===== src/rtl/ps_width_gearbox.sv =====
`default_nettype none
// ============================================================================
// Module      : ps_width_gearbox
// Description : Packet-preserving word-width gearbox. Converts IWORDS-word
//               input beats into OWORDS-word output beats through a small
//               word buffer. Packets never merge or split.
// Revision    : 1.0 - initial release
// ============================================================================
module ps_width_gearbox #(
  parameter int WIDTH  = 8,
  parameter int IWORDS = 4,
  parameter int OWORDS = 3,
  localparam int IMW   = (IWORDS > 1) ? $clog2(IWORDS) : 1,
  localparam int OMW   = (OWORDS > 1) ? $clog2(OWORDS) : 1
) (
  input  logic                     clk,
  input  logic                     reset,
  input  logic [IWORDS*WIDTH-1:0]  i_dat,
  input  logic [IMW-1:0]           i_mty,
  input  logic                     i_val,
  input  logic                     i_eop,
  output logic                     i_rdy,
  output logic [OWORDS*WIDTH-1:0]  o_dat,
  output logic [OMW-1:0]           o_mty,
  output logic                     o_val,
  output logic                     o_eop,
  input  logic                     o_rdy
);

  localparam int c_B  = IWORDS + OWORDS;
  localparam int c_CW = $clog2(c_B + 1);
  localparam logic [c_CW-1:0] c_OW = c_CW'(OWORDS);

  // Buffer is kept as one packed vector: word 0 (the head) in the LS bits.
  logic [c_B*WIDTH-1:0] r_buf;
  logic [c_CW-1:0]      r_cnt;
  logic                 r_eop_pend;

  logic                 w_push;
  logic                 w_pop;
  int                   w_pop_n;
  int                   w_rem;
  int                   w_push_n;
  logic [c_B*WIDTH-1:0] w_shift;
  logic [c_B*WIDTH-1:0] w_ins;
  logic [c_B*WIDTH-1:0] w_msk;
  logic [c_B*WIDTH-1:0] w_buf_nxt;
  logic [c_CW-1:0]      w_cnt_nxt;

  // Handshake and output flags come only from registered state (plus reset).
  assign i_rdy  = !reset && !r_eop_pend && (r_cnt <= c_OW);
  assign o_val  = (r_cnt >= c_OW) || (r_eop_pend && (r_cnt != '0));
  assign o_eop  = r_eop_pend && (r_cnt <= c_OW);
  assign o_mty  = o_eop ? OMW'(c_OW - r_cnt) : '0;
  assign o_dat  = r_buf[OWORDS*WIDTH-1:0];
  assign w_push = i_val && i_rdy;
  assign w_pop  = o_val && o_rdy;

  // Pop from the head, then append the accepted beat after the remaining words.
  always_comb begin
    w_pop_n  = 0;
    w_push_n = 0;
    if (w_pop) begin
      w_pop_n = (int'(r_cnt) < OWORDS) ? int'(r_cnt) : OWORDS;
    end
    w_rem = int'(r_cnt) - w_pop_n;
    if (w_push) begin
      w_push_n = IWORDS - (i_eop ? int'(i_mty) : 0);
    end
    w_shift   = r_buf >> (w_pop_n * WIDTH);
    w_ins     = {{(OWORDS*WIDTH){1'b0}}, i_dat} << (w_rem * WIDTH);
    w_msk     = {{(OWORDS*WIDTH){1'b0}}, {(IWORDS*WIDTH){1'b1}}} << (w_rem * WIDTH);
    w_buf_nxt = w_push ? ((w_shift & ~w_msk) | w_ins) : w_shift;
    w_cnt_nxt = c_CW'(w_rem + w_push_n);
  end

  // Word count and end-of-packet tracking; reset discards buffered words.
  always_ff @(posedge clk or posedge reset) begin
    if (reset) begin
      r_cnt      <= '0;
      r_eop_pend <= 1'b0;
    end else begin
      r_cnt <= w_cnt_nxt;
      if (w_pop && o_eop) begin
        r_eop_pend <= 1'b0;
      end else if (w_push && i_eop) begin
        r_eop_pend <= 1'b1;
      end
    end
  end

  // Data words need no reset: the count alone decides which words are live.
  always_ff @(posedge clk) begin
    r_buf <= w_buf_nxt;
  end

endmodule
`default_nettype wire


===== config.mk =====
export PLATFORM = asap7
export DESIGN_NAME = ps_width_gearbox
export DESIGN_NICKNAME = d
export VERILOG_FILES = /design/src/rtl/ps_width_gearbox.sv
export SDC_FILE = /design/constraint.sdc
export NUM_CORES = 1
export LEC_CHECK = 0
export BUFFER_PORTS_ARGS = -buffer_cell BUFx3_ASAP7_75t_R
export CAP_MARGIN = 20
export CORE_MARGIN = 2.5
export CORE_UTILIZATION = 30
export CORNER = TC
export CTS_BUF_LIST = BUFx4_ASAP7_75t_R BUFx8_ASAP7_75t_R
export DETAILED_ROUTE_END_ITERATION = 6
export HOLD_SLACK_MARGIN = 10.0
export SLEW_MARGIN = 10
export SYNTH_ARGS = -nofsm -noshare
export SYNTH_HDL_FRONTEND = slang
export SYNTH_SLANG_ARGS = --single-unit

===== constraint.sdc =====
# times in ps, capacitances in fF
create_clock -name clk -period 307 [get_ports clk]
set_input_delay 61.4 -clock clk [delete_from_list [all_inputs] [get_ports clk]]
set_output_delay 61.4 -clock clk [all_outputs]
set_load 1 [all_outputs]

===== asap7_excerpts/config.mk =====
# Some lines of asap7/config.mk
# A value set with ?= is a default, which the design's own settings replace.
export DONT_USE_CELLS          = *x1p*_ASAP7* *xp*_ASAP7*
export DONT_USE_CELLS          += SDF* ICG*
export IO_PLACER_H             ?= M4
export IO_PLACER_V             ?= M5
export PLACE_DENSITY ?= 0.60
export MIN_ROUTING_LAYER       ?= M2
export MIN_CLK_ROUTING_LAYER   ?= M4
export MAX_ROUTING_LAYER       ?= M7

===== asap7_excerpts/tech.lef =====
# Some lines of asap7/lef/asap7_tech_1x_201209.lef
LAYER M2
  TYPE ROUTING ;
  DIRECTION HORIZONTAL ;
  WIDTH 0.018 ;
  PITCH 0.045 0.036 ;
END M2
LAYER M3
  TYPE ROUTING ;
  DIRECTION VERTICAL ;
  PITCH 0.036 ;
  WIDTH 0.018 ;
END M3
LAYER M4
  TYPE ROUTING ;
  DIRECTION HORIZONTAL ;
  PITCH 0.048 ;
  WIDTH 0.024 ;
END M4
LAYER M5
  TYPE ROUTING ;
  DIRECTION VERTICAL ;
  PITCH 0.048 ;
  WIDTH 0.024 ;
END M5
LAYER M6
  TYPE ROUTING ;
  DIRECTION HORIZONTAL ;
  PITCH 0.064 ;
  WIDTH 0.032 ;
END M6
LAYER M7
  TYPE ROUTING ;
  DIRECTION VERTICAL ;
  PITCH 0.064 ;
  WIDTH 0.032 ;
  TYPE ROUTING ;
  DIRECTION VERTICAL ;
END M7
# Some lines of asap7/lef/asap7sc7p5t_28_R_1x_220121a.lef
SITE asap7sc7p5t
  CLASS CORE ;
  SIZE 0.054 BY 0.270 ;
END asap7sc7p5t

===== asap7_excerpts/setRC.tcl =====
# Some lines of asap7/setRC.tcl
# kohm/um and fF/um, for estimates until the routed wires are extracted.
set_layer_rc -layer M2 -resistance 4.62311E-02 -capacitance 1.84542E-01
set_layer_rc -layer M3 -resistance 3.63251E-02 -capacitance 1.53955E-01
set_layer_rc -layer M4 -resistance 2.03083E-02 -capacitance 1.89434E-01
set_layer_rc -layer M5 -resistance 1.93005E-02 -capacitance 1.71593E-01
set_layer_rc -layer M6 -resistance 1.18619E-02 -capacitance 1.76146E-01
set_layer_rc -layer M7 -resistance 1.25311E-02 -capacitance 1.47030E-01
set_wire_rc -signal -resistance 3.23151E-02 -capacitance 1.73323E-01
set_wire_rc -clock -resistance 5.13971E-02 -capacitance 1.44549E-01

===== asap7_excerpts/cells.lib =====
/* Parts of the Liberty data used for synthesis and timing (excerpt, values as in the source). It
   holds, for a selection of cell families, the type with the most total area after synthesis of run
   1. Some cells of the worst setup path after layout of run 1 are included. Delay tables are given
   for some arcs of that path, cut to the rows and columns near its slews and loads. Where several
   tables fit an arc's edges, the slowest sets its delay; tables that set no delay on this path are
   left out. The other tables are samples, cut to their first index points. Units and nominal
   conditions, the same in each file, are given once. Everything else is left out. */
/* asap7/lib/NLDM/asap7sc7p5t_AO_RVT_TT_nldm_211120.lib.gz */
library (asap7sc7p5t_AO_RVT_TT_nldm_211120) {
  delay_model : table_lookup;
  capacitive_load_unit (1,ff);
  leakage_power_unit : "1pW";
  time_unit : "1ps";
  voltage_unit : "1V";
  nom_temperature : 25;
  nom_voltage : 0.7;
  operating_conditions (PVT_0P7V_25C) {
    process : 1;
    temperature : 25;
    voltage : 0.7;
  }
  lu_table_template (delay_template_7x7_x1) {
    variable_1 : input_net_transition;
    variable_2 : total_output_net_capacitance;
  }
  cell (AO21x1_ASAP7_75t_R) {
    area : 0.08748;
    leakage_power () {
      value : 121.333;
    }
    pin (Y) {
      direction : output;
      function : "(A1 * A2) + (B)";
      max_capacitance : 46.08;
    }
    pin (A1) {
      direction : input;
      capacitance : 0.556025;
    }
    pin (A2) {
      direction : input;
      capacitance : 0.57002;
    }
    pin (B) {
      direction : input;
      capacitance : 0.570737;
    }
  }
  cell (AO32x1_ASAP7_75t_R) {
    area : 0.11664;
    pin (Y) {
      direction : output;
      function : "(A1 * A2 * A3) + (B1 * B2)";
      max_capacitance : 46.08;
      timing () {
        related_pin : "A2";
        timing_sense : positive_unate;
        timing_type : combinational;
        when : "(A1 * A3 * B1 * !B2)";
        cell_fall (delay_template_7x7_x1) {
          index_1 ("10, 20");
          index_2 ("0.72, 1.44");
          values ( \
            "29.265, 32.6726", \
            "31.847, 35.2684" \
          );
        }
      }
    }
    pin (A1) {
      direction : input;
      capacitance : 0.502399;
    }
    pin (A2) {
      direction : input;
      capacitance : 0.416872;
    }
    pin (A3) {
      direction : input;
      capacitance : 0.465327;
    }
    pin (B1) {
      direction : input;
      capacitance : 0.443051;
    }
    pin (B2) {
      direction : input;
      capacitance : 0.401133;
    }
  }
}
/* asap7/lib/NLDM/asap7sc7p5t_INVBUF_RVT_TT_nldm_220122.lib.gz */
library (asap7sc7p5t_INVBUF_RVT_TT_nldm_211120) {
  lu_table_template (delay_template_7x7_x1) {
    variable_1 : input_net_transition;
    variable_2 : total_output_net_capacitance;
  }
  cell (BUFx12f_ASAP7_75t_R) {
    area : 0.26244;
    pin (Y) {
      direction : output;
      function : "A";
      max_capacitance : 368.64;
      timing () {
        related_pin : "A";
        timing_sense : positive_unate;
        timing_type : combinational;
        cell_fall (delay_template_7x7_x1) {
          index_1 ("10, 20");
          index_2 ("5.76, 11.52");
          values ( \
            "18.1214, 20.4883", \
            "21.6225, 23.9807" \
          );
        }
      }
    }
    pin (A) {
      direction : input;
      capacitance : 2.34288;
    }
  }
  cell (BUFx2_ASAP7_75t_R) {
    area : 0.0729;
    leakage_power () {
      value : 136.426;
    }
    pin (Y) {
      direction : output;
      function : "A";
      max_capacitance : 92.16;
    }
    pin (A) {
      direction : input;
      capacitance : 0.534279;
    }
  }
  cell (BUFx3_ASAP7_75t_R) {
    area : 0.08748;
    pin (Y) {
      direction : output;
      function : "A";
      max_capacitance : 92.16;
      timing () {
        related_pin : "A";
        timing_sense : positive_unate;
        timing_type : combinational;
        cell_fall (delay_template_7x7_x1) {
          index_1 ("20, 40, 80");
          index_2 ("1.44, 2.88, 5.76");
          values ( \
            "22.0225, 24.2364, 27.9728", \
            "28.2286, 30.5576, 34.4179", \
            "36.802, 39.3076, 43.3931" \
          );
        }
      }
    }
    pin (A) {
      direction : input;
      capacitance : 0.62959;
    }
  }
}
/* asap7/lib/NLDM/asap7sc7p5t_SEQ_RVT_TT_nldm_220123.lib */
library (asap7sc7p5t_SEQ_RVT_TT_nldm_220123) {
  lu_table_template (delay_template_7x7) {
    variable_1 : input_net_transition;
    variable_2 : total_output_net_capacitance;
  }
  power_lut_template (passive_power_template_7x1) {
    variable_1 : input_transition_time;
  }
  cell (DFFASRHQNx1_ASAP7_75t_R) {
    area : 0.37908;
    pin (QN) {
      direction : output;
      function : "IQN";
      max_capacitance : 46.08;
      timing () {
        related_pin : "CLK";
        timing_sense : non_unate;
        timing_type : rising_edge;
        cell_fall (delay_template_7x7) {
          index_1 ("20, 40");
          index_2 ("2.88, 5.76");
          values ( \
            "72.3062, 85.7377", \
            "77.9739, 91.4094" \
          );
        }
      }
    }
    pin (CLK) {
      direction : input;
      capacitance : 0.462899;
    }
    pin (D) {
      direction : input;
      capacitance : 0.561679;
    }
    pin (RESETN) {
      direction : input;
      capacitance : 0.73979;
    }
    pin (SETN) {
      direction : input;
      capacitance : 1.07945;
    }
    ff (IQN,IQNN) {
      clear : "!SETN";
      clocked_on : "CLK";
      next_state : "!D";
      preset : "!RESETN";
    }
  }
  cell (DFFHQNx1_ASAP7_75t_R) {
    area : 0.2916;
    leakage_power () {
      value : 229.737;
    }
    pin (QN) {
      direction : output;
      function : "IQN";
      max_capacitance : 46.08;
    }
    pin (CLK) {
      direction : input;
      capacitance : 0.474736;
      internal_power () {
        when : "(!D * !QN)";
        fall_power (passive_power_template_7x1) {
          index_1 ("5, 10, 20");
          values ( \
            "0.573837, 0.570405, 0.564506" \
          );
        }
      }
    }
    pin (D) {
      direction : input;
      capacitance : 0.558822;
    }
    ff (IQN,IQNN) {
      clocked_on : "CLK";
      next_state : "!D";
    }
  }
}
/* asap7/lib/NLDM/asap7sc7p5t_SIMPLE_RVT_TT_nldm_211120.lib.gz */
library (asap7sc7p5t_SIMPLE_RVT_TT_nldm_211120) {
  lu_table_template (delay_template_7x7_x1) {
    variable_1 : input_net_transition;
    variable_2 : total_output_net_capacitance;
  }
  cell (AND3x1_ASAP7_75t_R) {
    area : 0.08748;
    pin (Y) {
      direction : output;
      function : "(A * B * C)";
      max_capacitance : 46.08;
      timing () {
        related_pin : "A";
        timing_sense : positive_unate;
        timing_type : combinational;
        cell_fall (delay_template_7x7_x1) {
          index_1 ("5, 10, 20, 40");
          index_2 ("0.72, 1.44");
          values ( \
            "13.8112, 16.4635", \
            "15.6351, 18.288", \
            "18.9512, 21.6271", \
            "23.537, 26.3348" \
          );
        }
      }
    }
    pin (A) {
      direction : input;
      capacitance : 0.589755;
    }
    pin (B) {
      direction : input;
      capacitance : 0.553015;
    }
    pin (C) {
      direction : input;
      capacitance : 0.55229;
    }
  }
  cell (NAND2x1_ASAP7_75t_R) {
    area : 0.08748;
    leakage_power () {
      value : 91.2355;
    }
    pin (Y) {
      direction : output;
      function : "(!A) + (!B)";
      max_capacitance : 46.08;
    }
    pin (A) {
      direction : input;
      capacitance : 0.990183;
    }
    pin (B) {
      direction : input;
      capacitance : 0.990331;
    }
  }
  cell (OR3x2_ASAP7_75t_R) {
    area : 0.10206;
    pin (Y) {
      direction : output;
      function : "(A) + (B) + (C)";
      max_capacitance : 92.16;
      timing () {
        related_pin : "B";
        timing_sense : positive_unate;
        timing_type : combinational;
        cell_fall (delay_template_7x7_x1) {
          index_1 ("5, 10, 20");
          index_2 ("1.44, 2.88");
          values ( \
            "34.2486, 38.3978", \
            "35.4206, 39.5707", \
            "37.7936, 41.9452" \
          );
        }
      }
    }
    pin (A) {
      direction : input;
      capacitance : 0.59146;
    }
    pin (B) {
      direction : input;
      capacitance : 0.551112;
    }
    pin (C) {
      direction : input;
      capacitance : 0.58047;
    }
  }
}

After elaboration in Yosys (flattened, before gate mapping)
Index checks and enable logic that the tools add are counted.
- bits in registers: 60
- bits of input ports: 39
- output and inout bits: 29
- word-level logic and storage cells: 37
- add/subtract/negate cells: 4
- $lt $le $gt $ge: 3
- shift-type cells: 3
- mux-type cells: 8
- bitwise gates (word level): 3
- reduce and logical (&&, ||, !) cells: 13
- operators with widths (cell ; number):
    $and A56 B56 Y56 ; 1
    $mux W56 ; 1
    $not A56 Y56 ; 1
    $or A56 B56 Y56 ; 1
    $shl A32 B32 Y56 ; 1
    $shl A32 B32 Y56 const A ; 1
    $shr A56 B32 Y56 ; 1
    $mux W3 ; 3
    $logic_and A1 B1 Y1 ; 8
    $mux W2 ; 2
    $sub A3 B3 Y4 ; 1
    $add A3 B3 Y3 ; 1
    $ge A3 B2 Y1 const B ; 1
    $le A3 B2 Y1 const B ; 1
    $lt A3 B2 Y1 const B ; 1
    $reduce_bool A3 Y1 ; 1
    $sub A3 B2 Y3 const A ; 1
    $logic_not A1 Y1 ; 2
    $mux W1 ; 2
    $reduce_bool A2 Y1 ; 1
    $sub A2 B2 Y2 const A ; 1
    $logic_or A1 B1 Y1 ; 1

Longest topological paths before layout
Gate-level depths: netlist of run 1.
- depth after elaboration: 11
- depth in mapped cells: 9
- mapped depth without buffers: 6

Worst setup path after synthesis of run 1
No wires, ideal clock.
- path kind: reg2reg
- from: register r_cnt[2]
- to: register r_buf[27]
- arrival: 292.9 ps
- data required time: 286.6 ps
- setup slack: -6.3 ps
- stages on the path, launching flop included: 9
- path buffers: 3
- clock period less this slack: 313.3 ps
- path through: DFFASRHQNx1 > BUFx6f > AND3x1 > OR3x1 > NAND2x1 > BUFx3 > BUFx3 > AO21x1 > OA222x2
- cells in the longest elaborated chain, start to end: 11
- elaborated cells on any way between the ends: 19
- those cells by class: add/sub (1); order compare (3); shift (3); mux (3); bitwise (3); reduce/logical (6)
- ends and longest elaborated chain (what ; RTL line ; RTL):
    start: declaration ; 36 ; logic [c_CW-1:0] r_cnt;
    start signal: assignment ; 83 ; r_cnt <= w_cnt_nxt;
    branches (longest 10 deep; another with $sub A3 B3 Y4) ; - ;
    $mux W56 (*) ; 73 ; w_buf_nxt = w_push ? ((w_shift & ~w_msk) | w_ins) : w_shift;
    via w_buf_nxt[27] ; 47 ; logic [c_B*WIDTH-1:0] w_buf_nxt;
    end signal: assignment ; 94 ; r_buf <= w_buf_nxt;
    end: declaration ; 35 ; logic [c_B*WIDTH-1:0] r_buf;
Mark *: on every way through the listed nets, which the timed path passes.
A chain may end at the register's enable or synchronous reset.

Worst setup path after layout of run 1
- from: register r_cnt[1]
- to: register r_buf[37]
The elaborated chain is that of the path after synthesis.

Use of the excerpt's cells after synthesis of run 1
- instances and area (library cell ; number ; area of all instances (sq um)):
    DFFHQNx1 ; 56 ; 16.330
    AO21x1 ; 58 ; 5.074
    NAND2x1 ; 53 ; 4.636
    AO32x1 ; 36 ; 4.199
    BUFx2 ; 51 ; 3.718
    AND3x1 ; 39 ; 3.412
    DFFASRHQNx1 ; 4 ; 1.516
    BUFx3 ; 9 ; 0.787
    BUFx12f ; 1 ; 0.262
    OR3x2 ; 1 ; 0.102
    types not in the excerpt (27) ; 211 ; 21.243
    all cells ; 519 ; 61.280

Worst setup path after layout of run 1, arc by arc
With extracted wires. A load is pins plus wire; the timer also models wire resistance, so a delay can differ from the table's value at that load.
- path kind: reg2reg
- clock arrival at the launching flip-flop: 63.4 ps
- arc by arc (library cell ; timing arc ; edges ; wire delay to the input (ps) ; slew at the input (ps) ; load capacitance (fF) ; arc delay (ps)):
    DFFASRHQNx1 ; CLK->QN ; rise->fall ; 0.0 ; 22.1 ; 3.31 ; 74.8
    BUFx3 ; A->Y ; fall->fall ; 0.3 ; 41.8 ; 1.62 ; 28.9
    AND3x1 ; A->Y ; fall->fall ; 0.2 ; 9.6 ; 1.43 ; 18.1
    OR3x2 ; B->Y ; fall->fall ; 0.1 ; 13.1 ; 2.36 ; 38.7
    BUFx6f ; A->Y ; fall->fall ; 0.2 ; 18.0 ; 6.18 ; 22.6
    BUFx12f ; A->Y ; fall->fall ; 1.0 ; 12.8 ; 5.96 ; 18.7
    AND3x1 ; A->Y ; fall->fall ; 1.6 ; 10.3 ; 0.61 ; 15.3
    AO21x1 ; B->Y ; fall->fall ; 0.0 ; 8.0 ; 2.26 ; 27.4
    AO22x1 ; B1->Y ; fall->fall ; 0.2 ; 20.6 ; 1.09 ; 31.3
    AO32x1 ; A2->Y ; fall->fall ; 0.1 ; 13.7 ; 0.67 ; 29.9
- arrival: 372.9 ps
- data required time: 366.5 ps
- setup slack: -6.4 ps

==> metrics.json, run 1 <==
{
  "dp_worst_setup_slack": {"value": -9.45, "unit": "ps"},
  "m4_wirelength": {"value": 252, "unit": "um"},
  "critical_path.endpoint_type": {"value": "register"},
  "hold_violations": {"value": 0},
  "status": {"value": "finished with violations"},
  "critical_setup_path_kind": {"value": "register to register"},
  "globalplace.congestion": {"value": 0.597},
  "internal-power": {"value": 0.00124, "unit": "W"},
  "postRouteWirelength": {"value": 1.90, "unit": "mm"},
  "finalCritPeriodShare": {"value": 1.02},
  "final_layout_size_suffix_gt1_frac": {"value": 0.422},
  "r2r.worst_path.cells": {"value": 9},
  "drt_iter0_drc": {"value": 127},
  "cts_hold_buf": {"value": 0},
  "start_kind": {"value": "register"},
  "grt_remaining_overflow": {"value": 0},
  "power.density_cell_area": {"value": 27000, "unit": "nW/um^2"},
  "postSynthAreaPerCell": {"value": 0.118, "unit": "um^2"},
  "die_area": {"value": 372, "unit": "um^2"},
  "number_of_global_route_vias_before_repair": {"value": 4727},
  "fin_ws": {"value": -6.40, "unit": "ps"},
  "post_drt_via_cell_ratio": {"value": 7.70},
  "worst_slew_pin_slew": {"value": 104, "unit": "ps"},
  "path_depth": {"value": 9},
  "maxCapViolCount": {"value": 0},
  "final_standard_cell_area_without_fillers": {"value": 74.5, "unit": "um^2"},
  "regToRegSetupSlack": {"value": -6, "unit": "ps"},
  "max_h_tree_level": {"value": 3},
  "cp_data_arrival_time": {"value": 373, "unit": "ps"},
  "num_rows": {"value": 52},
  "clk-insertion-delay-late": {"value": 64, "unit": "ps"},
  "worstSetupEndpoint": {"value": "r_buf[37]"},
  "m2Wirelength": {"value": 719, "unit": "um"},
  "antenna-diode-count": {"value": 0},
  "synth_area": {"value": 61.3, "unit": "um^2"},
  "io-pin-count": {"value": 68},
  "final.setup_skew": {"value": 4.24, "unit": "ps"},
  "timing.critical_path.max_delay_family": {"value": "compound AO/OA/AOI/OAI gates"},
  "place_area": {"value": 70.2, "unit": "um^2"},
  "netlist-cell-type-count": {"value": 37},
  "total_switching_power": {"value": 0.000772, "unit": "W"},
  "slew_headroom": {"value": 0.675},
  "failed_checks": {"value": "setup timing"},
  "place.port_buffers": {"value": 67},
  "crit_path_max_fanout": {"value": 8},
  "synth_largest_area_cell": {"value": "DFFHQNx1_ASAP7_75t_R"},
  "seq_cells_post_synth": {"value": 60},
  "wl_per_cell": {"value": 2.67, "unit": "um"},
  "worst_ir_drop_vdd": {"value": 5030, "unit": "uV"},
  "path_buf_inv": {"value": 3},
  "ctsLongestPathBuffers": {"value": 2},
  "detailroute.wirelength.m3": {"value": 844, "unit": "um"},
  "grt_pass1_wl": {"value": 2.73, "unit": "mm"},
  "clkSinkCount": {"value": 60},
  "yosys_warnings": {"value": 1},
  "crit_path_time_final": {"value": 313, "unit": "ps"},
  "worstPathRequired": {"value": 367, "unit": "ps"},
  "yosysTopAreaCellShare": {"value": 0.266},
  "power.combinational.fraction": {"value": 0.657},
  "clkSlewWorstSetupHoldPaths": {"value": 22, "unit": "ps"},
  "clk_root_buffer_cell": {"value": "BUFx4_ASAP7_75t_R"},
  "floorplan.die.width": {"value": 19.3, "unit": "um"},
  "numCtsBuffers": {"value": 9},
  "yosys-top-cells-area": {"value": "DFFHQNx1_ASAP7_75t_R (27%), AO21x1_ASAP7_75t_R (8.3%), NAND2x1_ASAP7_75t_R (7.6%)"},
  "cpMaxStageDelayCell": {"value": "DFFASRHQNx1_ASAP7_75t_R"},
  "highest_achievable_clock_rate": {"value": 3.19, "unit": "GHz"},
  "static-leakage-power": {"value": 66.4, "unit": "nW"},
  "area_delta_synth_final": {"value": 21.6, "unit": "%"},
  "cp_common_cell": {"value": "AND3x1_ASAP7_75t_R"},
  "tritoncts": {"value": "built"},
  "r2r-end": {"value": "r_buf[37]"},
  "dr_total_vias": {"value": 5492},
  "post_synthesis_cell_count": {"value": 519},
  "timing.rr.start": {"value": "r_cnt[1]"},
  "post_synthesis_sequential_area_ratio": {"value": 0.291},
  "nNetsFinal": {"value": 643},
  "postSynth.topFlopCell": {"value": "DFFHQNx1_ASAP7_75t_R"},
  "dieHeight": {"value": 19.3, "unit": "um"},
  "cp_slowest_stage_delay": {"value": 75, "unit": "ps"},
  "floorplan.initialDensity": {"value": 0.307},
  "crit_path_cell_trace": {"value": "BUFx3 -> AND3x1 -> OR3x2 -> BUFx6f -> BUFx12f -> AND3x1 -> AO21x1 -> AO22x1 -> AO32x1"},
  "setup_viol": {"value": 11},
  "power_frac_clock": {"value": 0.087},
  "power.share.switching": {"value": 0.384},
  "antenna_left": {"value": 0},
  "min-delay-path-class": {"value": "primary input to asynchronous set/reset pin"},
  "maximum_number_of_pins_on_one_net_before_global_route_repair": {"value": 29},
  "crit_path_start": {"value": "r_cnt[1]"},
  "finalMaxSlewViolations": {"value": 0},
  "asyncSetResetFlopFracSynth": {"value": 0.0667},
  "core_area": {"value": 199, "unit": "um^2"},
  "dp.final_hpwl": {"value": 1.45, "unit": "mm"},
  "drc": {"value": 0},
  "overall_global_routing_usage": {"value": 0.0586},
  "share_seq_of_total_power": {"value": 0.256},
  "dr.pass1.iters": {"value": 4},
  "rsz0062_at_grt": {"value": "yes"}
}
==> cells in the mapped netlist (8+ instances only) <==
master / count
AO21x1_ASAP7_75t_R: 58
DFFHQNx1_ASAP7_75t_R: 56
NAND2x1_ASAP7_75t_R: 53
BUFx2_ASAP7_75t_R: 51
INVx1_ASAP7_75t_R: 45
AND3x1_ASAP7_75t_R: 39
AO32x1_ASAP7_75t_R: 36
OA211x2_ASAP7_75t_R: 31
OA21x2_ASAP7_75t_R: 24
AND2x2_ASAP7_75t_R: 20
OR3x1_ASAP7_75t_R: 13
AO22x1_ASAP7_75t_R: 11
AO221x1_ASAP7_75t_R: 10
AO222x2_ASAP7_75t_R: 9
AOI21x1_ASAP7_75t_R: 9
BUFx3_ASAP7_75t_R: 9
NOR2x1_ASAP7_75t_R: 8
==> kinds of logic after synthesis <==
logic type / synth area share
flip-flops: 0.291
XOR/XNOR: 0.00785
other: 0.000714
adder cells (fa/ha/maj): 0.00214
buffers and inverters: 0.125
AND/OR/NAND/NOR: 0.205
AO/OA/AOI/OAI: 0.369
==> power groups by stage <==
| stage | clock [W] | combinational [W] | sequential, W |
|---|---|---|---|
| final | 0.000174 | 0.00132 | 0.000514 |
| after global routing | 0.000183 | 0.00138 | 0.000519 |
| after CTS | 0.000176 | 0.00127 | 0.000513 |
| after detailed placement | 0 | 0.00123 | 0.000529 |
| after global placement | 0 | 0.00122 | 0.000529 |
| after floorplan | 0 | 0.00101 | 0.000515 |
==> cell type report <==
cell class                      instances  area, um^2
Clock buffer                           12        1.37
Timing Repair Buffer                  137        13.3
Inverter                               46        2.04
Clock inverter                          4       0.277
Tie cell                                4       0.175
Sequential cell                        60        17.8
Fill cell                             972         125
Tap cell                              104        3.03
Multi-Input combinational cell        346        36.5
==> cell usage in the layout (no fill, tap or decap), drive strengths merged, types with 9 or more instances in the layout <==
| cell | instances |
|---|---|
| AND2 | 20 |
| OR3 | 14 |
| DFFHQN | 56 |
| AO21 | 58 |
| AO222 | 9 |
| OA211 | 32 |
| OA21 | 24 |
| AO22 | 11 |
| AOI21 | 9 |
| BUF | 149 |
| NAND2 | 53 |
| AO221 | 10 |
| AND3 | 40 |
| AO32 | 36 |
| INV | 50 |
==> sequential cells by signal, summed over array words and instances (netlist names) <==
name	count
r_cnt	3
r_buf	56
r_eop_pend	1
==> repair_timing <==
action                                  4_1_cts  5_1_grt
cloned                                        1        3
setup buffers                                 7        8
endpoints found under the setup margin       38       41
gates resized for setup                       9       15
pin swaps                                     7       18
==> how the worst min path moves through the flow <==
stage	slack, ps	end
global placement	73	r_buf[51]
CTS	10	r_cnt[2]
global route	11	r_cnt[2]
finish	13	r_eop_pend
detailed placement	73	r_buf[44]
floorplan	50	r_cnt[0]
==> worst min-delay path: cells and delay by family <==
family | cells | cell delay, ps
buffers and inverters | 3 | 45
==> metal layers <==
metal / vias up / GRT usage / share of wire
M7: - / 0 / 0
M6: 0 / 0 / 0
M5: 0 / 0.0229 / 0.045
M4: 48 / 0.0249 / 0.13
M3: 432 / 0.105 / 0.44
M2: 2962 / 0.134 / 0.38
M1: 2050 / - / -
==> per-stage QoR <==
stage,hold slack (ps),setup TNS (ps),total power [W],util,cells
after CTS,10.1,-21.0,0.00196,0.366,703
final,12.5,-35.9,0.00201,0.374,713
after global routing,11.0,-138,0.00208,0.374,713
after global placement,72.7,-55.0,0.00175,0.352,679
after floorplan,50.0,0,0.00153,-,522
after detailed placement,72.9,-132,0.00176,0.352,679
(Power assumes the default switching activity.)
==> run 2: changes to the inputs <==
--- a/config.mk
+++ b/config.mk
@@ -8,11 +8,12 @@
 export BUFFER_PORTS_ARGS = -buffer_cell BUFx3_ASAP7_75t_R
 export CAP_MARGIN = 20
 export CORE_MARGIN = 2.5
-export CORE_UTILIZATION = 30
+export CORE_UTILIZATION = 54
 export CORNER = TC
 export CTS_BUF_LIST = BUFx4_ASAP7_75t_R BUFx8_ASAP7_75t_R
 export DETAILED_ROUTE_END_ITERATION = 6
 export HOLD_SLACK_MARGIN = 10.0
+export PLACE_DENSITY = 0.8
 export SLEW_MARGIN = 10
 export SYNTH_ARGS = -nofsm -noshare
 export SYNTH_HDL_FRONTEND = slang
==> metrics.json, run 2 (synthesis gave the netlist of run 1 again) <==
{
  "status": {"value": "finished with violations"},
  "failed_checks": {"value": "setup timing"},
  "clk_root_buffer_cell": {"value": "BUFx4_ASAP7_75t_R"},
  "grt_pass1_wl": {"value": 2.53, "unit": "mm", "change": "-7.2%"},
  "largest-register": {"value": "r_buf"},
  "place.detailed.instances": {"value": 651, "change": "-4.1%"},
  "commonest_cells_after_routing_fill_and_taps_aside": {"value": "BUFx3_ASAP7_75t_R (103), AO21x1_ASAP7_75t_R (56), DFFHQNx1_ASAP7_75t_R (56), NAND2x1_ASAP7_75t_R (50), INVx1_ASAP7_75t_R (45)"},
  "hold_violations": {"value": 0, "change": "unchanged"},
  "num_rows": {"value": 38, "change": "-27%"},
  "number_of_global_route_vias_before_repair": {"value": 4717, "change": "-0.21%"},
  "reg_top3": {"value": "r_buf (56), r_cnt (3), r_eop_pend (1)"},
  "start_kind": {"value": "register"},
  "globalplace.congestion": {"value": 0.650, "change": "+8.8%"},
  "cpMaxStageDelayCell": {"value": "DFFASRHQNx1_ASAP7_75t_R"},
  "path_buf_inv": {"value": 3, "change": "unchanged"},
  "power.density_cell_area": {"value": 27300, "unit": "nW/um^2", "change": "+1.2%"},
  "crit_path_start": {"value": "r_cnt[2]"},
  "grt_remaining_overflow": {"value": 0, "change": "unchanged"},
  "cp_slowest_stage_delay": {"value": 74, "unit": "ps", "change": "about the same"},
  "rsz0062_at_grt": {"value": "yes"},
  "antenna_left": {"value": 0, "change": "unchanged"},
  "postRouteWirelength": {"value": 1.74, "unit": "mm", "change": "-8.4%"},
  "wl_per_cell": {"value": 2.57, "unit": "um", "change": "-3.6%"},
  "dp.final_hpwl": {"value": 1.31, "unit": "mm", "change": "-10%"},
  "cp_data_arrival_time": {"value": 362, "unit": "ps", "change": "-11 ps"},
  "highest_achievable_clock_rate": {"value": 3.20, "unit": "GHz", "change": "+0.26%"},
  "floorplan.die.width": {"value": 15.7, "unit": "um", "change": "-19%"},
  "maxCapViolCount": {"value": 0, "change": "unchanged"},
  "io-pin-count": {"value": 68, "change": "unchanged"},
  "worst_ir_drop_vdd": {"value": 10600, "unit": "uV", "change": "+110%"},
  "nNetsFinal": {"value": 638, "change": "-0.78%"},
  "core_area": {"value": 109, "unit": "um^2", "change": "-46%"},
  "dr_total_vias": {"value": 5587, "change": "+1.7%"},
  "dr.pass1.iters": {"value": 6, "change": "+2"},
  "floorplan.initialDensity": {"value": 0.564, "change": "+0.257"},
  "finalCritPeriodShare": {"value": 1.02, "change": "-0.00265"},
  "layout.filler_cells": {"value": 558, "change": "-43%"},
  "cts_hold_buf": {"value": 0, "change": "unchanged"},
  "place.port_buffers": {"value": 67, "change": "unchanged"},
  "min-delay-path-class": {"value": "primary input to asynchronous set/reset pin"},
  "final.setup_skew": {"value": 3.66, "unit": "ps", "change": "-0.578 ps"},
  "mostFrequentLayoutCell": {"value": "BUFx3_ASAP7_75t_R"},
  "timing.rr.start": {"value": "r_cnt[2]"},
  "clk-insertion-delay-late": {"value": 62, "unit": "ps", "change": "about the same"},
  "regToRegSetupSlack": {"value": -6, "unit": "ps", "change": "about the same"},
  "timing.critical_path.max_delay_family": {"value": "compound AO/OA/AOI/OAI gates"},
  "finalNonFillerCells": {"value": 678, "change": "-4.9%"},
  "die_area": {"value": 245, "unit": "um^2", "change": "-34%"},
  "critical_path.endpoint_type": {"value": "register"},
  "overall_global_routing_usage": {"value": 0.0798, "change": "+0.0212"},
  "tritoncts": {"value": "built"},
  "largest_register_ff_count": {"value": 56, "change": "unchanged"},
  "final_standard_cell_area_without_fillers": {"value": 73.8, "unit": "um^2", "change": "-0.94%"},
  "dieHeight": {"value": 15.7, "unit": "um", "change": "-19%"},
  "crit_path_cell_trace": {"value": "INVx2 -> BUFx6f -> AO21x1 -> BUFx6f -> AND3x1 -> AO21x1 -> AO22x1 -> AO32x1"},
  "tns": {"value": -44.3, "unit": "ps", "change": "-8.33 ps"},
  "crit_path_max_fanout": {"value": 22, "change": "+14"},
  "ctsLongestPathBuffers": {"value": 2, "change": "unchanged"},
  "drt_iter0_drc": {"value": 178, "change": "+40%"},
  "post_drt_via_cell_ratio": {"value": 8.24, "change": "+7.0%"},
  "place_area": {"value": 69.3, "unit": "um^2", "change": "-1.3%"},
  "antenna-diode-count": {"value": 0, "change": "unchanged"},
  "setup_viol": {"value": 23, "change": "+12"},
  "worst_slew_pin_slew": {"value": 69.2, "unit": "ps", "change": "-34.7 ps"},
  "final_layout_size_suffix_gt1_frac": {"value": 0.420, "change": "-0.00174"},
  "max_h_tree_level": {"value": 3, "change": "unchanged"},
  "static-leakage-power": {"value": 67.6, "unit": "nW", "change": "+1.8%"},
  "numCtsBuffers": {"value": 9, "change": "unchanged"},
  "maximum_number_of_pins_on_one_net_before_global_route_repair": {"value": 33, "change": "+14%"},
  "finalMaxSlewViolations": {"value": 0, "change": "unchanged"},
  "worstPathRequired": {"value": 356, "unit": "ps", "change": "-10 ps"},
  "critical_setup_path_kind": {"value": "register to register"},
  "clkSinkCount": {"value": 60, "change": "unchanged"},
  "fin_ws": {"value": -5.59, "unit": "ps", "change": "+0.813 ps"},
  "slew_headroom": {"value": 0.784, "change": "+0.108"},
  "crit_path_time_final": {"value": 313, "unit": "ps", "change": "-0.813 ps"},
  "area_delta_synth_final": {"value": 20.4, "unit": "%"},
  "clkSlewWorstSetupHoldPaths": {"value": 20, "unit": "ps", "change": "-2 ps"},
  "drc": {"value": 0, "change": "unchanged"}
}
[run 2: cell types whose count changed in the layout (fill, tap and decap cells not counted), moves of 2 or more]
cell                 before  now
AND3x2_ASAP7_75t_R        0    2
BUFx12f_ASAP7_75t_R       1    4
BUFx4f_ASAP7_75t_R        5    2
AO22x2_ASAP7_75t_R        1    3
AO22x1_ASAP7_75t_R       10    8
NAND2x2_ASAP7_75t_R       2    4
BUFx3_ASAP7_75t_R       113  103
BUFx6f_ASAP7_75t_R       17   22
[run 2: worst reg2reg max path, stage by stage, from the launching register on]
cell and delay, ps:
DFFASRHQNx1_ASAP7_75t_R 74, INVx2_ASAP7_75t_R 19, BUFx6f_ASAP7_75t_R 21, AO21x1_ASAP7_75t_R 44, BUFx6f_ASAP7_75t_R 38, AND3x1_ASAP7_75t_R 35, AO21x1_ASAP7_75t_R 20, AO22x1_ASAP7_75t_R 24
AO32x1_ASAP7_75t_R 24
[run 2: per-stage QoR]
| stage | total power, W | setup slack, ps | util | hold WS (ps) |
|---|---|---|---|---|
| after floorplan | 0.00153 | 0.0710 | - | 50.0 |
| after CTS | 0.00194 | -1.38 | 0.661 | 11.8 |
| after global routing | 0.00207 | -8.34 | 0.680 | 11.3 |
| final | 0.00201 | -5.59 | 0.680 | 12.6 |
| after detailed placement | 0.00175 | -9.50 | 0.638 | 73.3 |
| after global placement | 0.00173 | -3.02 | 0.638 | 73.5 |
[run 2: path summary, 6_finish.rpt]
| path | endpoint | cells past startpoint |
|---|---|---|
| max in group asynchronous | r_cnt[2] | 3 |
| worst min-delay path | r_eop_pend | 3 |
| worst min register to register | r_buf[39] | 2 |
| worst max register to register | r_buf[20] | 8 |
| min in group clk | r_buf[49] | 2 |
| worst max-delay path | r_buf[20] | 8 |
[run 2: metal layers]
layer	global-route usage	routed length [um]
M5	0.0242	62
M6	0	0
M2	0.180	563
M7	0	0
M4	0.0391	324
M3	0.147	791
[run 2: power breakdown]
group	total (W)	switching [W]	internal, W	leakage, nW
combinational	0.00133	0.000600	0.000729	52.3
clock	0.000166	0.0000838	0.0000820	1.80
sequential	0.000518	0.0000785	0.000440	13.4
[run 2: repair_timing]
action / CTS / global route
pin swaps: 3 / 25
setup buffers: 2 / 4
endpoints found under the setup margin: 44 / 44
gates resized for setup: 16 / 29
cloned: 1 / 6
[run 2: area by class of cell]
class,count,area (um^2),area share
clock buffers,12,1.37,0.0186
clock inverters,2,0.131,0.00178
inverters,46,2.03,0.0275
multi-input cells,346,36.4,0.494
flip-flops and latches,60,17.8,0.242
well taps,76,2.22,0.0300
tie cells,4,0.175,0.00237
repair buffers,132,13.6,0.184
==> run 3: changes to the inputs <==
--- a/config.mk
+++ b/config.mk
@@ -13,7 +13,8 @@
 export CTS_BUF_LIST = BUFx4_ASAP7_75t_R BUFx8_ASAP7_75t_R
 export DETAILED_ROUTE_END_ITERATION = 6
 export HOLD_SLACK_MARGIN = 10.0
-export PLACE_DENSITY = 0.8
+export PLACE_DENSITY_LB_ADDON = 0.08
+export SETUP_SLACK_MARGIN = 15.0
 export SLEW_MARGIN = 10
 export SYNTH_ARGS = -nofsm -noshare
 export SYNTH_HDL_FRONTEND = slang
==> metrics.json, run 3 (synthesis gave the netlist of run 1 again) <==
{
  "status": {"value": "finished with violations"},
  "failed_checks": {"value": "setup timing"},
  "finalCritPeriodShare": {"value": 1.01, "change": "-0.00444"},
  "die_area": {"value": 245, "unit": "um^2", "change": "unchanged"},
  "timing.hold.ws": {"value": 15.4, "unit": "ps", "change": "+2.77 ps"},
  "clkSlewWorstSetupHoldPaths": {"value": 20, "unit": "ps", "change": "about the same"},
  "hold_violations": {"value": 0, "change": "unchanged"},
  "r2r-end": {"value": "r_buf[7]"},
  "grt_pass1_wl": {"value": 2.82, "unit": "mm", "change": "+11%"},
  "antenna_left": {"value": 0, "change": "unchanged"},
  "final_standard_cell_area_without_fillers": {"value": 76.3, "unit": "um^2", "change": "+3.4%"},
  "ctsLongestPathBuffers": {"value": 2, "change": "unchanged"},
  "setup_viol": {"value": 18, "change": "-22%"},
  "layout.filler_cells": {"value": 579, "change": "+3.8%"},
  "crit_path_time_final": {"value": 311, "unit": "ps", "change": "-1.36 ps"},
  "total_switching_power": {"value": 0.000801, "unit": "W", "change": "+5.0%"},
  "power.combinational.fraction": {"value": 0.671, "change": "+0.011"},
  "static-leakage-power": {"value": 71.4, "unit": "nW", "change": "+5.7%"},
  "drc": {"value": 0, "change": "unchanged"},
  "overall_global_routing_usage": {"value": 0.0895, "change": "+0.00966"},
  "dp_worst_setup_slack": {"value": -7.38, "unit": "ps", "change": "+2.12 ps"},
  "worstPathRequired": {"value": 357, "unit": "ps", "change": "about the same"},
  "finalMaxSlewViolations": {"value": 0, "change": "unchanged"},
  "dr_total_vias": {"value": 5733, "change": "+2.6%"},
  "clkSinkCount": {"value": 60, "change": "unchanged"},
  "commonest_cells_after_routing_fill_and_taps_aside": {"value": "BUFx3_ASAP7_75t_R (119), AO21x1_ASAP7_75t_R (56), DFFHQNx1_ASAP7_75t_R (56), NAND2x1_ASAP7_75t_R (50), INVx1_ASAP7_75t_R (45)"},
  "dr.pass1.iters": {"value": 4, "change": "-2"},
  "regToRegSetupSlack": {"value": -4, "unit": "ps", "change": "about the same"},
  "power.share.switching": {"value": 0.381, "change": "+0.00183"},
  "grt_remaining_overflow": {"value": 0, "change": "unchanged"},
  "core_area": {"value": 109, "unit": "um^2", "change": "unchanged"},
  "cp_data_arrival_time": {"value": 362, "unit": "ps", "change": "about the same"},
  "mostFrequentLayoutCell": {"value": "BUFx3_ASAP7_75t_R"},
  "min-delay-path-class": {"value": "primary input to asynchronous set/reset pin"},
  "slew_headroom": {"value": 0.728, "change": "-0.0554"},
  "postRouteWirelength": {"value": 1.88, "unit": "mm", "change": "+8.1%"},
  "largest-register": {"value": "r_buf"},
  "power_frac_clock": {"value": 0.083, "change": "about the same"},
  "place_area": {"value": 69.1, "unit": "um^2", "change": "-0.21%"},
  "place.detailed.instances": {"value": 648, "change": "-0.46%"},
  "antenna-diode-count": {"value": 0, "change": "unchanged"},
  "clk_root_buffer_cell": {"value": "BUFx4_ASAP7_75t_R"},
  "maximum_number_of_pins_on_one_net_before_global_route_repair": {"value": 24, "change": "-27%"},
  "globalplace.congestion": {"value": 0.601, "change": "-7.5%"},
  "max_h_tree_level": {"value": 3, "change": "unchanged"},
  "rsz0062_at_grt": {"value": "yes"},
  "drt_iter0_drc": {"value": 169, "change": "-5.1%"},
  "highest_achievable_clock_rate": {"value": 3.21, "unit": "GHz", "change": "+0.44%"},
  "largest_register_ff_count": {"value": 56, "change": "unchanged"},
  "tns": {"value": -44.1, "unit": "ps", "change": "+0.177 ps"},
  "place.port_buffers": {"value": 67, "change": "unchanged"},
  "crit_path_max_fanout": {"value": 8, "change": "-64%"},
  "numCtsBuffers": {"value": 9, "change": "unchanged"},
  "reg_top3": {"value": "r_buf (56), r_cnt (3), r_eop_pend (1)"},
  "clk-insertion-delay-late": {"value": 62, "unit": "ps", "change": "about the same"},
  "num_rows": {"value": 38, "change": "unchanged"},
  "critical_path.endpoint_type": {"value": "register"},
  "worst_ir_drop_vdd": {"value": 10500, "unit": "uV", "change": "-1.0%"},
  "wl_per_cell": {"value": 2.69, "unit": "um", "change": "+4.5%"},
  "finalNonFillerCells": {"value": 701, "change": "+3.4%"},
  "maxCapViolCount": {"value": 0, "change": "unchanged"},
  "number_of_global_route_vias_before_repair": {"value": 5064, "change": "+7.4%"},
  "worst_slew_pin_slew": {"value": 87.0, "unit": "ps", "change": "+17.7 ps"},
  "floorplan.initialDensity": {"value": 0.564, "change": "unchanged"},
  "tritoncts": {"value": "built"},
  "fin_ws": {"value": -4.22, "unit": "ps", "change": "+1.36 ps"},
  "area_delta_synth_final": {"value": 24.5, "unit": "%"},
  "io-pin-count": {"value": 68, "change": "unchanged"},
  "cts_hold_buf": {"value": 0, "change": "unchanged"},
  "final_layout_size_suffix_gt1_frac": {"value": 0.440, "change": "+0.0197"},
  "nNetsFinal": {"value": 659, "change": "+3.3%"},
  "share_seq_of_total_power": {"value": 0.246, "change": "-0.011"},
  "power.density_cell_area": {"value": 27600, "unit": "nW/um^2", "change": "+1.1%"},
  "final.setup_skew": {"value": 3.39, "unit": "ps", "change": "-0.268 ps"},
  "critical_setup_path_kind": {"value": "register to register"},
  "floorplan.die.width": {"value": 15.7, "unit": "um", "change": "unchanged"},
  "internal-power": {"value": 0.00130, "unit": "W", "change": "+4.2%"},
  "dp.final_hpwl": {"value": 1.35, "unit": "mm", "change": "+3.3%"},
  "start_kind": {"value": "register"},
  "post_drt_via_cell_ratio": {"value": 8.18, "change": "-0.75%"},
  "dieHeight": {"value": 15.7, "unit": "um", "change": "unchanged"},
  "timing.rr.start": {"value": "r_cnt[1]"},
  "r2r.worst_path.cells": {"value": 8, "change": "unchanged"}
}
==> run 3: cell count changes in the layout (fill, tap and decap cells not counted), sizes merged <==
| cell | delta |
|---|---|
| NAND2 | -1 |
| OA211 | +1 |
| BUF | +21 |
| INV | +2 |
==> run 3: power by group through the flow <==
stage	Sequential (W)	Clock [W]	Combinational, W
3_5_place_dp	0.000533	0	0.00122
5_1_grt	0.000523	0.000180	0.00146
2_1_floorplan	0.000515	0	0.00102
6_report	0.000518	0.000174	0.00141
4_1_cts	0.000516	0.000172	0.00136
3_3_place_gp	0.000531	0	0.00121
==> run 3: cell type report <==
type / instances / area, um^2 / area share
Tie cell: 4 / 0.175 / 0.00229
Sequential cell: 60 / 17.8 / 0.234
Tap cell: 76 / 2.22 / 0.0290
Timing Repair Buffer: 153 / 15.6 / 0.205
Inverter: 46 / 2.04 / 0.0267
Clock buffer: 12 / 1.37 / 0.0180
Multi-Input combinational cell: 346 / 36.8 / 0.482
Clock inverter: 4 / 0.277 / 0.00363
==> run 3: what timing repair did <==
item,in CTS,in global routing
setup buffers,25,4
pin swaps,39,10
cloned,8,1
gates resized for setup,32,17
endpoints found under the setup margin,59,59
==> run 3: metal layers <==
layer	wire length [um]	track usage	up-vias
M7	0	0	-
M6	0	0	0
M5	61	0.0202	2
M4	314	0.0374	64
M3	871	0.173	546
M2	635	0.203	3039
M1	-	-	2082
==> run 3: stage by stage <==
stage           util  total power, W
2_1_floorplan      -         0.00154
4_1_cts        0.692         0.00205
6_report       0.703         0.00210
3_3_place_gp   0.637         0.00175
3_5_place_dp   0.637         0.00176
5_1_grt        0.703         0.00217
==> run 3: how the worst max path moves through the flow <==
| stage | endpoint | from |
|---|---|---|
| after floorplan | r_buf[27] | r_cnt[2] |
| after global placement | r_buf[2] | r_cnt[2] |
| after detailed placement | r_buf[3] | r_cnt[2] |
| after CTS | r_buf[19] | r_cnt[2] |
| after global routing | r_buf[7] | r_cnt[1] |
| final | r_buf[7] | r_cnt[1] |
==> run 3: critical path, stage by stage (launching register included) <==
cell and delay, ps:
DFFASRHQNx1_ASAP7_75t_R 68, BUFx6f_ASAP7_75t_R 28, AND3x1_ASAP7_75t_R 22, OR3x2_ASAP7_75t_R 50
NAND2x2_ASAP7_75t_R 25, BUFx6f_ASAP7_75t_R 27, AND3x4_ASAP7_75t_R 36, OR3x1_ASAP7_75t_R 19
OA21x2_ASAP7_75t_R 21
